`src/rtl/delay_timer_arbiter_if.sv`:
```
// Request/grant bundle between requesters and the shared delay timer.
// Requesters hold req until done (or drop it to abandon); the timer owns every output.
interface delay_timer_arbiter_if #(
  parameter int NREQ    = 4,
  parameter int CBITS   = 15,
  parameter int ID_BITS = 2
);
  logic [NREQ-1:0]       req;
  logic [NREQ*CBITS-1:0] req_delay;
  logic [NREQ-1:0]       gnt;
  logic [NREQ-1:0]       done;
  logic                  busy;
  logic [ID_BITS-1:0]    grant_id;
  logic [CBITS-1:0]      cnt;

  modport master (
    output req, req_delay,
    input  gnt, done, busy, grant_id, cnt
  );

  modport slave (
    input  req, req_delay,
    output gnt, done, busy, grant_id, cnt
  );
endinterface

```
`src/rtl/delay_timer_arbiter.sv`:
```
// Round-robin shared delay counter: grant at edge t+1, done pulse after edge t+D+2.
// Requesters wait by holding req; dropping req mid-count abandons the slot with no done.
module delay_timer_arbiter #(
  parameter int NREQ    = 4,
  parameter int CBITS   = 15,
  parameter int ID_BITS = 2
) (
  input  logic                  clk,
  input  logic                  rst,
  delay_timer_arbiter_if.slave  bus
);

  typedef enum logic [1:0] {S_IDLE, S_COUNT, S_DONE} state_t;

  state_t                         r_state;
  state_t                         w_state_nxt;
  logic [CBITS-1:0]               r_cnt, w_cnt_nxt;
  logic [NREQ-1:0]                r_gnt, w_gnt_nxt;
  logic [NREQ-1:0]                r_done, w_done_nxt;
  logic [ID_BITS-1:0]             r_gid, w_gid_nxt;
  logic [ID_BITS-1:0]             r_ptr, w_ptr_nxt;
  logic [ID_BITS-1:0]             w_sel;
  logic                           w_sel_vld;
  logic [NREQ-1:0][CBITS-1:0]     w_dly;

  assign w_dly = bus.req_delay;

  // Search starts just past the last served requester so it ranks last.
  always_comb begin
    w_sel     = '0;
    w_sel_vld = 1'b0;
    for (int k = 1; k <= NREQ; k++) begin
      int                 w_idx;
      logic [ID_BITS-1:0] w_cand;
      w_idx = int'(r_ptr) + k;
      if (w_idx >= NREQ) w_idx = w_idx - NREQ;
      w_cand = ID_BITS'(w_idx);
      if (!w_sel_vld && bus.req[w_cand]) begin
        w_sel     = w_cand;
        w_sel_vld = 1'b1;
      end
    end
  end

  always_comb begin
    w_state_nxt = r_state;
    w_cnt_nxt   = r_cnt;
    w_gnt_nxt   = r_gnt;
    w_done_nxt  = '0;
    w_gid_nxt   = r_gid;
    w_ptr_nxt   = r_ptr;
    case (r_state)
      S_IDLE: begin
        if (w_sel_vld) begin
          w_state_nxt = S_COUNT;
          w_gnt_nxt   = NREQ'(1) << w_sel;
          w_gid_nxt   = w_sel;
          w_cnt_nxt   = w_dly[w_sel];
        end
      end
      S_COUNT: begin
        // Abandon wins over completion when both happen together.
        if (!bus.req[r_gid]) begin
          w_state_nxt = S_IDLE;
          w_gnt_nxt   = '0;
          w_ptr_nxt   = r_gid;
        end else if (r_cnt == '0) begin
          w_state_nxt = S_DONE;
          w_gnt_nxt   = '0;
          w_done_nxt  = NREQ'(1) << r_gid;
          w_ptr_nxt   = r_gid;
        end else begin
          w_cnt_nxt = r_cnt - 1'b1;
        end
      end
      default: begin
        w_state_nxt = S_IDLE;
      end
    endcase
  end

  always_ff @(posedge clk or posedge rst) begin
    if (rst) begin
      r_state <= S_IDLE;
      r_cnt   <= '0;
      r_gnt   <= '0;
      r_done  <= '0;
      r_gid   <= '0;
      r_ptr   <= ID_BITS'(NREQ - 1);
    end else begin
      r_state <= w_state_nxt;
      r_cnt   <= w_cnt_nxt;
      r_gnt   <= w_gnt_nxt;
      r_done  <= w_done_nxt;
      r_gid   <= w_gid_nxt;
      r_ptr   <= w_ptr_nxt;
    end
  end

  assign bus.gnt      = r_gnt;
  assign bus.done     = r_done;
  assign bus.busy     = (r_state != S_IDLE);
  assign bus.grant_id = r_gid;
  assign bus.cnt      = r_cnt;

  a_gnt_onehot: assert property (@(posedge clk) disable iff (rst) $onehot0(r_gnt));
  a_done_onehot: assert property (@(posedge clk) disable iff (rst) $onehot0(r_done));
  a_gnt_done_excl: assert property (@(posedge clk) disable iff (rst) !((|r_gnt) && (|r_done)));
  a_done_single: assert property (@(posedge clk) disable iff (rst) (|r_done) |=> !(|r_done));
  a_gnt_in_count: assert property (@(posedge clk) disable iff (rst) (|r_gnt) |-> (r_state == S_COUNT));

endmodule
```
`src/flat_wrapper.sv`:
```
// flat-port wrapper written by rule: the top's interface ports become plain ports
module delay_timer_arbiter_flat 
#(
  parameter int NREQ    = 4,
  parameter int CBITS   = 15,
  parameter int ID_BITS = 2
)
  (clk, rst, bus_req, bus_req_delay, bus_gnt, bus_done, bus_busy, bus_grant_id, bus_cnt);
  delay_timer_arbiter_if #(.NREQ(NREQ), .CBITS(CBITS), .ID_BITS(ID_BITS)) bus_i ();
  input  logic clk;
  input  logic rst;
  input wire logic [$bits(bus_i.req)-1:0] bus_req;
  input wire logic [$bits(bus_i.req_delay)-1:0] bus_req_delay;
  output wire logic [$bits(bus_i.gnt)-1:0] bus_gnt;
  output wire logic [$bits(bus_i.done)-1:0] bus_done;
  output wire logic [$bits(bus_i.busy)-1:0] bus_busy;
  output wire logic [$bits(bus_i.grant_id)-1:0] bus_grant_id;
  output wire logic [$bits(bus_i.cnt)-1:0] bus_cnt;
  assign bus_i.req = bus_req;
  assign bus_i.req_delay = bus_req_delay;
  assign bus_gnt = bus_i.gnt;
  assign bus_done = bus_i.done;
  assign bus_busy = bus_i.busy;
  assign bus_grant_id = bus_i.grant_id;
  assign bus_cnt = bus_i.cnt;
  delay_timer_arbiter #(.NREQ(NREQ), .CBITS(CBITS), .ID_BITS(ID_BITS)) u_core (.clk(clk), .rst(rst), .bus(bus_i));
endmodule
```
`config.mk`:
```
export PLATFORM = asap7
export DESIGN_NAME = delay_timer_arbiter_flat
export DESIGN_NICKNAME = d
export VERILOG_FILES = /design/src/rtl/delay_timer_arbiter_if.sv /design/src/rtl/delay_timer_arbiter.sv /design/src/flat_wrapper.sv
export SDC_FILE = /design/constraint.sdc
export NUM_CORES = 1
export LEC_CHECK = 0
export BUFFER_PORTS_ARGS = -buffer_cell BUFx2_ASAP7_75t_R
export CAP_MARGIN = 0
export CORE_ASPECT_RATIO = 0.9
export CORE_MARGIN = 1.2
export CORE_UTILIZATION = 53
export CORNER = WC
export DETAILED_ROUTE_END_ITERATION = 16
export GPL_ROUTABILITY_DRIVEN = 0
export PLACE_DENSITY = 0.84
export SETUP_SLACK_MARGIN = 10.0
export SKIP_LAST_GASP = 1
export SYNTH_ARGS = -nofsm -noshare
export SYNTH_HDL_FRONTEND = slang
export SYNTH_SLANG_ARGS = --single-unit
```
`constraint.sdc`:
```
# times in ps, capacitances in fF
create_clock -name clk -period 560 [get_ports clk]
set_input_delay 28 -clock clk [delete_from_list [all_inputs] [get_ports clk]]
set_output_delay 28 -clock clk [all_outputs]
set_load 0.5 [all_outputs]
```
# Yosys cells after proc, flatten, opt, wreduce, memory -nomap -nowiden
# Cells that the tools add are included.
# totals
word_cells,89
reg_bits,29
out_inout_bits,26
# classes
n_mux,41
shift,2
magnitude_cmp,10
add_sub_neg,9
n_eq_ne,6
reduce_logical,15
# op_table
cell,n
$mux 15,4
$bmux 15 s2,1
$pmux 15 s2,1
$mux 2,13
$mux 4,6
$lt 2x3->1 const B,6
$logic_not 15->1,1
$sub 15x1->15 const B,1
$bmux 1 s2,5
$ge 3x3->1 const B,3
$mux 1,9
$pmux 4 s2,1
$shl 1x2->4 const A,2
$sub 2x1->2 const B,4
$add 2x2->3 const B,2
$reduce_and 2->1,3
$add 2x3->4 const B,1
$ge 4x3->1 const B,1
$ne 2x1->1 const B,2
$ne 2x2->1 const B,2
$pmux 2 s2,1
$reduce_and 4->1,1
$reduce_bool 2->1,2
$add 2x1->3 const B,1
6 further kinds,10

# Depth between registers and ports, before layout
# Gate-level depths: netlist of the first run.
# depth
ltp_word,19
depth_mapped,9

# Least setup slack after synthesis of the first run
# Ideal clock, no wire load.
# synth_timing
path_type,flip-flop to flip-flop
start,"register u_core.r_cnt[9], in the netlist u_core.bus.cnt[9]"
end,"register u_core.r_cnt[10], in the netlist u_core.bus.cnt[10]"
setup_slack_ps,100.1
setup_ps,40.1
period_less_slack_ps,459.9
t_required_ps,519.9
t_arrival_ps,419.8
path_stages_with_launch,8
cell_sequence,DFFASRHQNx1 AND5x2 AND4x2 OR3x2 AO21x2 BUFx6f OR3x1 OAI22x1
# synth_between
elab_chain_cells,4
# synth_lines
element,line,text
"start, declared",delay_timer_arbiter.sv:17,"logic [CBITS-1:0] r_cnt, w_cnt_nxt;"
"start signal, assigned",delay_timer_arbiter.sv:92,r_cnt <= w_cnt_nxt;
$sub 15x1->15,delay_timer_arbiter.sv:73,w_cnt_nxt = r_cnt - 1'b1;
$mux 15,delay_timer_arbiter.sv:67,end else if (r_cnt == '0) begin
$mux 15,delay_timer_arbiter.sv:63,if (!bus.req[r_gid]) begin
$pmux 15 s2,delay_timer_arbiter.sv:52,case (r_state)
# Parallel ways exist; a longest one is shown, timed or not. The select of a mux whose other input is x is not followed.
# A chain may end at the register's enable or synchronous reset.

# Worst setup path after layout of the first run
# layout_timing
start,"register u_core.r_cnt[13], in the netlist u_core.bus.cnt[13]"
end,"register u_core.r_cnt[0], in the netlist u_core.bus.cnt[0]"
# layout_between
elab_chain_cells,3
# layout_lines
element,line
$logic_not 15->1,delay_timer_arbiter.sv:67
$ne 2x2->1 (no source line),--
$reduce_and 4->1 (no source line),--
# No other way between the ends.

==> results of run 1 <==
==> layout make-up <==
type	instances	area [µm²]
tie	29	1.268
fill	376	20.40
tap	56	1.633
timing repair buffer	101	7.363
inverter	35	1.604
sequential	29	10.99
multi-input combinational	206	22.03
clock buffer	8	0.8456
==> how the worst max path moves through the flow <==
stage                                           to  slack (ps)  cells past startpoint
floorplan           u_core.bus.cnt[10]$_DFFE_PP0P_         100                      7
global placement     u_core.bus.cnt[7]$_DFFE_PP0P_          65                      7
detailed placement   u_core.bus.cnt[2]$_DFFE_PP0P_          64                      7
CTS                  u_core.bus.cnt[0]$_DFFE_PP0P_          52                      7
global route         u_core.bus.cnt[1]$_DFFE_PP0P_          38                      7
finish               u_core.bus.cnt[0]$_DFFE_PP0P_          49                      7
==> registers in the layout, summed over array words and instances, names as in the netlist <==
register,cells
u_core.bus.grant_id,2
u_core.bus.gnt,4
u_core.r_state,2
u_core.bus.cnt,15
u_core.r_ptr,2
u_core.bus.done,4
==> metal layers <==
metal | routed length (µm) | global-route usage (%) | vias to the layer above | share of wire [%]
M1 | - | - | 1262 | -
M2 | 333 | 23.50 | 1760 | 35
M3 | 404 | 16.95 | 296 | 43
M4 | 169 | 4.529 | 45 | 18
M5 | 34 | 2.808 | 0 | 3.6
M6 | 0 | 0 | 0 | 0
M7 | 0 | 0 | - | 0
==> repair_timing <==
item | CTS | global route
hold endpoints to repair | 21 | 0
resized for setup | 0 | 0
hold buffers | 1 | 0
==> worst register-to-register path, stage by stage (launching register included) <==
cell and delay (ps):
DFFASRHQNx1 124, AND5x2 67, AND4x2 33, OR3x2 74, AO21x2 72, INVx4 39, OA21x2 41, OA21x2 31
==> synthesized netlist by cell type (all sizes together) <==
library cell	instances
OAI21	3
OA211	12
NAND2	15
INV	35
AO22	10
AO21	22
OR3	14
TIEHI	1
OAI22	3
XNOR2	8
OA21	26
OR2	5
AO32	4
DFFASRHQN	29
AOI21	2
BUF	24
OR5	1
OR4	5
NAND3	1
AND4	13
AND3	28
AO221	8
NOR2	4
AOI211	1
AND5	2
AND2	12
OA22	7
==> cells by family after synthesis <==
logic type      share of synthesized area [%]
simple gates                            25.58
compound gates                          30.42
buf+inv                                 10.74
flops                                   29.67
xor+xnor                                3.463
other cells                            0.1181
==> through the flow <==
step                instance area, µm²  hold slack, ps
global placement                 44.82           86.38
detailed placement               44.82           86.21
finish                           45.74           9.008
CTS                              45.74           7.431
global route                     45.74           6.659
floorplan                        38.27           60.98
==> report_power, final <==
part | total, µW | switching (µW) | internal, µW
Clock | 36.7 | 16.6 | 20.1
Combinational | 265 | 120 | 145
Sequential | 97.4 | 22.7 | 74.6
Total | 399 | 159 | 240
==> impl_metrics.csv, run 1 <==
group,metric,value,unit
route,drt_iter0_drc,119,
sta,finalCritPeriodShare,91.24,%
synth,synth_area_per_cell,0.1256,µm²
critical_path,cpLargestDelayFamily,"simple AND/OR/NAND/NOR gates",
critical_path,crit_path_max_incr_delay,124,ps
critical_path,worst-r2r-setup-slack,49,ps
placement,place_ws,63.70,ps
global_route,grtUsageTotal,9.704,%
cts,root_buffer,"BUFx2",
critical_path,cp-startpoint,"u_core.bus.cnt[13]$_DFFE_PP0P_",
synth,synthDistinctLibCells,40,
sta,final.setup_skew,7.900,ps
die,die_area,115.8,µm²
cts,clock_latency,74,ps
sta,fmax,1957,MHz
global_route,grt_pass1_wl,1475,µm
synth,syn_inst,295,
min_path,min_to,"u_core.bus.cnt[10]$_DFFE_PP0P_",
route,viasPerCell,7.248,
run_status,outcome,"finished, final reports clean",
job,drv_cap,0,
global_route,grt_pass1_vias,3021,
die,start_util,56.02,%
cts,cts_setup_buffers,0,
min_path,holdPathStages,4,
critical_path,crit_type,"flip-flop to flip-flop",
finish,final_cell_mix,"BUFx2 (107), INVx1 (32), DFFASRHQNx1 (29), TIEHIx1 (29), AND3x1 (28)",
min_path,min_from,"bus_req_delay[10]",
route,drt_pass1_iterations,4,
sta,fin_tns_setup,0,ps
synth,synth.largest_area_cell,"DFFASRHQNx1",
critical_path,crit_path_cell_trace,"AND5x2 -> AND4x2 -> OR3x2 -> AO21x2 -> INVx4 -> OA21x2 -> OA21x2",
route,drc,0,
synth,yosys_warnings,1,
global_route,overflow,0,
critical_path,cp_max_fo,13,
sta,finalMaxSlewViolations,0,
min_path,hold_class,"primary input to flip-flop",
sta,setup_viol,0,
critical_path,arrival,555,ps
synth,synthTopCellsByArea,"DFFASRHQNx1 (30%), OA21x2 (7.2%), AND3x1 (6.6%), AO21x1 (5.0%), INVx1 (3.9%)",
finish,finalNonFillerCells,464,
critical_path,r2r_start,"u_core.bus.cnt[13]$_DFFE_PP0P_",
sta,layout_min_cycle_time,510.9,ps
critical_path,worst_setup_path_start_kind,"flip-flop",
route,wl_per_cell,2.028,µm
placement,hpwl,771.5,µm
cts,ctsLongestPathBuffers,2,
placement,dp.cells,455,
finish,mostFrequentLayoutCell,"BUFx2",
cts,htree_levels,2,
finish,drive_above_1_share,48.28,%
global_route,grt_start_max_net_pins,30,
critical_path,required,604,ps
cts,clock_sinks,29,
die,rows,28,
cts,cts.clk_slew.worst_paths,45,ps
sta,worst_slew_pin_slew,205.1,ps
power,p_total,399.2,µW
placement,io_buffers,91,
sta,max_slew_margin,35.90,%
power,p_leak,0.4495,µW
die,die_x,11.21,µm
sta,setup_slack,49.07,ps
finish,fin_nets,473,
finish,areaGrowthSynthToFinish,23.45,%
critical_path,ff2ff_path_depth,7,
critical_path,crit_path_frequent_cell,"OA21x2",
critical_path,cp.buffers_inverters,1,
die,die_y,10.33,µm
finish,post-route-util,69.16,%
die,io_pins,92,
finish,diodes,0,
cts,cts_buffers,5,
synth,ys_seq_elements,29,
critical_path,regToRegEndpoint,"u_core.bus.cnt[0]$_DFFE_PP0P_",
route,vias,3363,
die,coreArea,66.13,µm²
cts,cts_tree,"built",
route,detail-route-antenna-nets,0,
power,powerDensity,8729,nW/µm²
sta,hold_viol,0,
critical_path,cp-end-kind,"flip-flop",
critical_path,crit_slowest_cell,"DFFASRHQNx1",
sta,rsz0062_at_grt,"false",
synth,synthesis.area,37.05,µm²
route,wirelength,941,µm
synth,synth_top_area_share,29.67,%
power,ir_drop,2386,µV
synth,synth_seq_area_share,29.67,%
(Power assumes the default switching activity.)
==> inputs of run 2 (changes only) <==
CORE_ASPECT_RATIO = 1.25   (was 0.9)
CORE_UTILIZATION = 51   (was 53)
PLACE_DENSITY = 0.81   (was 0.84)
==> run 2 against run 1 <==
  * Combinational power about the same
  * Design area increased by 0.83%
  * Critical path depth unchanged
  * Sequential share of layout area decreased by 0.20 points
  * Fmax increased by 1.5%
  * Die area increased by 3.2%
  * Wire length decreased by 2.0%
  * Clock power increased by 2%
  * Power increased by 0.32%
  * Clock skew decreased by 0.38 ps
  * Critical endpoint unchanged
==> impl_metrics.csv, run 2 (synthesis results as in run 1) <==
group,metric,value,unit
sta,layout_min_cycle_time,503.6,ps
cts,cts.clk_slew.worst_paths,45,ps
route,vias,3317,
job,drv_cap,0,
critical_path,ff2ff_path_depth,7,
critical_path,crit_type,"flip-flop to flip-flop",
cts,clock_latency,77,ps
sta,setup_viol,0,
die,die_x,10.02,µm
route,wl_per_cell,1.937,µm
die,coreArea,69.40,µm²
finish,drive_above_1_share,48.28,%
critical_path,worst-r2r-setup-slack,56,ps
global_route,overflow,0,
global_route,grt_start_max_net_pins,30,
route,wirelength,922,µm
placement,io_buffers,91,
global_route,grt_pass1_wl,1497,µm
finish,mostFrequentLayoutCell,"BUFx2",
cts,cts.repair.resized,0,
critical_path,cp-startpoint,"u_core.bus.cnt[10]$_DFFE_PP0P_",
die,start_util,53.38,%
die,die_y,11.93,µm
sta,fin_tns_setup,0,ps
critical_path,regToRegEndpoint,"u_core.bus.cnt[0]$_DFFE_PP0P_",
placement,hpwl,754,µm
finish,final_cell_mix,"BUFx2 (105), INVx1 (32), DFFASRHQNx1 (29), TIEHIx1 (29), AND3x1 (28)",
route,drt_iter0_drc,71,
global_route,grtUsageTotal,9.611,%
power,p_leak,0.4511,µW
critical_path,cp-end-kind,"flip-flop",
die,rows,34,
route,drc,0,
cts,cts_tree,"built",
finish,diodes,0,
power,ir_drop,2299,µV
critical_path,cp_max_fo,13,
route,viasPerCell,6.968,
cts,clock_sinks,29,
finish,areaGrowthSynthToFinish,24.48,%
cts,htree_levels,2,
finish,largest_reg_flops,15,
sta,rsz0062_at_grt,"false",
die,die_area,119.6,µm²
sta,worst_slew_pin_slew,203.9,ps
finish,final_area,46.12,µm²
cts,ctsLongestPathBuffers,2,
min_path,hold_class,"primary input to flip-flop",
placement,placed_area,45.18,µm²
die,io_pins,92,
critical_path,r2r_start,"u_core.bus.cnt[10]$_DFFE_PP0P_",
sta,finalMaxSlewViolations,0,
route,drt_pass1_iterations,4,
global_route,grt_pass1_vias,3138,
sta,final.setup_skew,7.516,ps
route,detail-route-antenna-nets,0,
run_status,outcome,"finished, final reports clean",
critical_path,required,608,ps
cts,root_buffer,"BUFx2",
sta,hold_viol,0,
cts,cts_buffers,5,
sta,fmax,1986,MHz
critical_path,worst_setup_path_start_kind,"flip-flop",
critical_path,arrival,552,ps
finish,fin_nets,473,
sta,finalCritPeriodShare,89.92,%
sta,max_slew_margin,36.28,%
power,powerDensity,8685,nW/µm²
critical_path,cp-endpoint,"u_core.bus.cnt[0]$_DFFE_PP0P_",
-- run 2: cell types whose count changed in the layout (fill, tap and decap cells not counted), sizes merged --
cell,previous run,this run
BUF,109,108
INV,35,36
-- run 2: worst min path at each step --
stage                                 start                              to  cells after the start
after floorplan           bus_req_delay[10]  u_core.bus.cnt[10]$_DFFE_PP0P_                      3
after global placement                  rst    u_core.bus.done[0]$_DFF_PP0_                      2
after detailed placement                rst    u_core.bus.done[0]$_DFF_PP0_                      2
after CTS                 bus_req_delay[10]  u_core.bus.cnt[10]$_DFFE_PP0P_                      4
after global routing      bus_req_delay[10]  u_core.bus.cnt[10]$_DFFE_PP0P_                      4
final                     bus_req_delay[10]  u_core.bus.cnt[10]$_DFFE_PP0P_                      4
-- run 2: layout make-up --
| class | instances | area [µm²] |
|---|---|---|
| tie cells | 29 | 1.268 |
| well taps | 68 | 1.983 |
| repair buffers | 101 | 7.377 |
| multi-input cells | 206 | 22.03 |
| fillers | 428 | 23.28 |
| flip-flops and latches | 29 | 10.99 |
| clock inverters | 1 | 0.08748 |
| inverters | 35 | 1.604 |
| clock buffers | 7 | 0.7727 |
-- run 2: per-stage QoR --
stage | cells | hold WS [ps] | worst slack [ps] | power (µW) | utilization, %
2_1_floorplan | 323 | 60.98 | 100.1 | 329.5 | -
3_3_place_gp | 467 | 86.33 | 71.06 | 359.3 | 65.11
3_5_place_dp | 467 | 86.89 | 67.20 | 362.2 | 65.11
4_1_cts | 476 | 7.627 | 62.84 | 399.4 | 66.45
5_1_grt | 476 | 5.244 | 46.50 | 416.8 | 66.45
6_report | 476 | 6.250 | 56.43 | 400.5 | 66.45
-- run 2: per-layer routing --
| layer | vias to the layer above | GRT usage [%] | routed length (µm) |
|---|---|---|---|
| M7 | - | 0 | 0 |
| M2 | 1736 | 20.95 | 302 |
| M5 | 0 | 3.412 | 49 |
| M3 | 272 | 19.04 | 438 |
| M1 | 1262 | - | - |
| M6 | 0 | 0 | 0 |
| M4 | 47 | 3.542 | 132 |
-- run 2: worst max-delay path, stage by stage, from the launching register on --
cell	delay, ps
DFFASRHQNx1	128
AND5x2	60
AND4x2	32
OR3x2	73
AO21x2	71
INVx4	40
OA21x2	41
OA21x2	31
-- run 2: where the power goes --
part           leakage, µW  total, µW  internal, µW  switching (µW)
sequential          0.0669       95.3          74.6            20.6
combinational        0.370        268           146             122
clock               0.0146       37.6          19.5            18.1
-- run 2: timing repair --
| action | CTS | global route |
|---|---|---|
| setup buffers | 0 | 0 |
| hold buffers | 1 | 0 |
| endpoints found under the hold margin | 27 | 0 |
==> inputs of run 3 (changes only) <==
HOLD_SLACK_MARGIN = 15.0   (was not set)
==> run 3 against run 2 <==
  * Critical path depth unchanged
  * Fmax about the same
  * Count of clock-buffer cells in the layout unchanged
  * Setup slack improved by 0.10 ps
  * Combinational power about the same
  * Clock skew increased by 0.15 ps
  * Sequential power about the same
  * Wire length unchanged
  * Design area increased by 0.16%
  * Clock power about the same
  * Largest power group unchanged
==> impl_metrics.csv, run 3 (synthesis results as in run 1) <==
group,metric,value,unit
run_status,outcome,"finished, final reports clean",
sta,fmax,1986,MHz
critical_path,cpLargestDelayFamily,"simple AND/OR/NAND/NOR gates",
sta,finalCritPeriodShare,89.90,%
power,p_leak,0.4521,µW
power,p_int,239.7,µW
placement,hpwl,754,µm
critical_path,crit_type,"flip-flop to flip-flop",
cts,clock_sinks,29,
critical_path,r2r_start,"u_core.bus.cnt[10]$_DFFE_PP0P_",
critical_path,ff2ff_path_depth,7,
die,die_y,11.93,µm
min_path,hold_class,"primary input to async pin",
power,ir_drop,2300,µV
sta,hold_viol,0,
route,wl_per_cell,1.933,µm
power,switchingPower,160.1,µW
route,viasPerCell,6.895,
sta,max_slew_margin,35.89,%
die,die_x,10.02,µm
cts,ctsLongestPathBuffers,2,
die,coreArea,69.40,µm²
route,drt_iter0_drc,72,
sta,worst_slew_pin_slew,205.2,ps
die,io_pins,92,
route,detail-route-antenna-nets,0,
cts,cts_setup_buffers,0,
critical_path,regToRegEndpoint,"u_core.bus.cnt[0]$_DFFE_PP0P_",
critical_path,crit_path_cell_trace,"AND5x2 -> AND4x2 -> OR3x2 -> AO21x2 -> INVx4 -> OA21x2 -> OA21x2",
power,powerDensity,8666,nW/µm²
die,rows,34,
finish,finalNonFillerCells,477,
power,swShare,39.99,%
sta,layout_min_cycle_time,503.5,ps
sta,final.setup_skew,7.667,ps
placement,io_buffers,91,
route,vias,3289,
global_route,overflow,0,
route,wl_m4,134,µm
critical_path,crit_slowest_cell,"DFFASRHQNx1",
cts,cts_tree,"built",
finish,final_cell_mix,"BUFx2 (106), INVx1 (32), DFFASRHQNx1 (29), TIEHIx1 (29), AND3x1 (28)",
finish,fin_nets,474,
sta,hold_slack,14.99,ps
finish,largest_reg_flops,15,
global_route,grtUsageTotal,9.641,%
die,die_area,119.6,µm²
critical_path,worst-r2r-setup-slack,57,ps
power,combPwrFrac,66.9,%
global_route,grt_start_max_net_pins,30,
critical_path,crit_path_frequent_cell,"OA21x2",
critical_path,crit_path_max_incr_delay,128,ps
critical_path,path_depth,7,
critical_path,cp_max_fo,13,
route,drc,0,
sta,fin_tns_setup,0,ps
route,drt_pass1_iterations,4,
cts,clock_latency,77,ps
critical_path,cp.buffers_inverters,1,
cts,cts_buffers,5,
power,clockPowerShare,9.4,%
cts,cts.repair.resized,0,
finish,areaGrowthSynthToFinish,24.67,%
critical_path,worst_setup_path_start_kind,"flip-flop",
cts,root_buffer,"BUFx2",
critical_path,arrival,552,ps
cts,htree_levels,2,
route,wirelength,922,µm
finish,mostFrequentLayoutCell,"BUFx2",
finish,drive_above_1_share,48.41,%
route,wl_m2,294,µm
sta,finalMaxSlewViolations,0,
finish,diodes,0,
global_route,grt_pass1_wl,1501,µm
critical_path,required,609,ps
sta,setup_viol,0,
job,drv_cap,0,
route,routed-wl-m3,444,µm
sta,rsz0062_at_grt,"false",
critical_path,cp-end-kind,"flip-flop",
cts,cts.clk_slew.worst_paths,49,ps
die,start_util,53.38,%
power,p_seq_share,23.8,%
placement,dp.cells,467,
global_route,grt_pass1_vias,3146,
==> run 3: power by group through the flow <==
stage | clock network (µW) | registers [µW] | logic (µW)
after floorplan | 0 | 93.4 | 236
after global placement | 0 | 96.1 | 263
after detailed placement | 0 | 96.7 | 265
after CTS | 37.5 | 95.2 | 267
after global routing | 39.7 | 97.1 | 280
final | 37.5 | 95.2 | 268
==> run 3: worst max path at each step <==
stage / from / end / slack [ps]
floorplan: u_core.bus.cnt[9]$_DFFE_PP0P_ / u_core.bus.cnt[10]$_DFFE_PP0P_ / 100
global route: u_core.bus.cnt[10]$_DFFE_PP0P_ / u_core.bus.cnt[0]$_DFFE_PP0P_ / 46
CTS: u_core.bus.cnt[10]$_DFFE_PP0P_ / u_core.bus.cnt[0]$_DFFE_PP0P_ / 63
detailed placement: u_core.bus.cnt[10]$_DFFE_PP0P_ / u_core.bus.cnt[5]$_DFFE_PP0P_ / 67
finish: u_core.bus.cnt[10]$_DFFE_PP0P_ / u_core.bus.cnt[0]$_DFFE_PP0P_ / 57
global placement: u_core.bus.cnt[10]$_DFFE_PP0P_ / u_core.bus.cnt[7]$_DFFE_PP0P_ / 71
==> run 3: what timing repair did <==
action	CTS	global route
endpoints found under the hold margin	28	0
hold buffers	2	0
endpoints found under the setup margin	0	0
==> run 3: layout make-up <==
type                       instances  area (µm²)
clock inverter                     1     0.08748
inverter                          35       1.604
sequential                        29       10.99
clock buffer                       7      0.7727
multi-input combinational        206       22.03
tie                               29       1.268
timing repair buffer             102       7.450
tap                               68       1.983
fill                             426       23.21
==> run 3: per-layer routing <==
| layer | track usage [%] | vias up | share of wire, % |
|---|---|---|---|
| M1 | - | 1264 | - |
| M2 | 21.01 | 1694 | 32 |
| M3 | 19.20 | 281 | 48 |
| M4 | 3.440 | 50 | 15 |
| M5 | 3.412 | 0 | 5.3 |
| M6 | 0 | 0 | 0 |
| M7 | 0 | - | 0 |
==> run 3: worst register-to-register path: stages (launching register included) <==
cell	delay, ps
DFFASRHQNx1	128
AND5x2	61
AND4x2	33
OR3x2	73
AO21x2	72
INVx4	40
OA21x2	41
OA21x2	31
==> run 3: metrics by stage <==
| step | setup slack (ps) | power [µW] | area (µm²) | utilization (%) |
|---|---|---|---|---|
| floorplan | 100.1 | 329.5 | 38.27 | - |
| finish | 56.53 | 400.3 | 46.19 | 66.55 |
| CTS | 62.84 | 399.5 | 46.19 | 66.55 |
| global route | 46.50 | 416.9 | 46.19 | 66.55 |
| global placement | 71.06 | 359.3 | 45.18 | 65.11 |
| detailed placement | 67.20 | 362.2 | 45.18 | 65.11 |
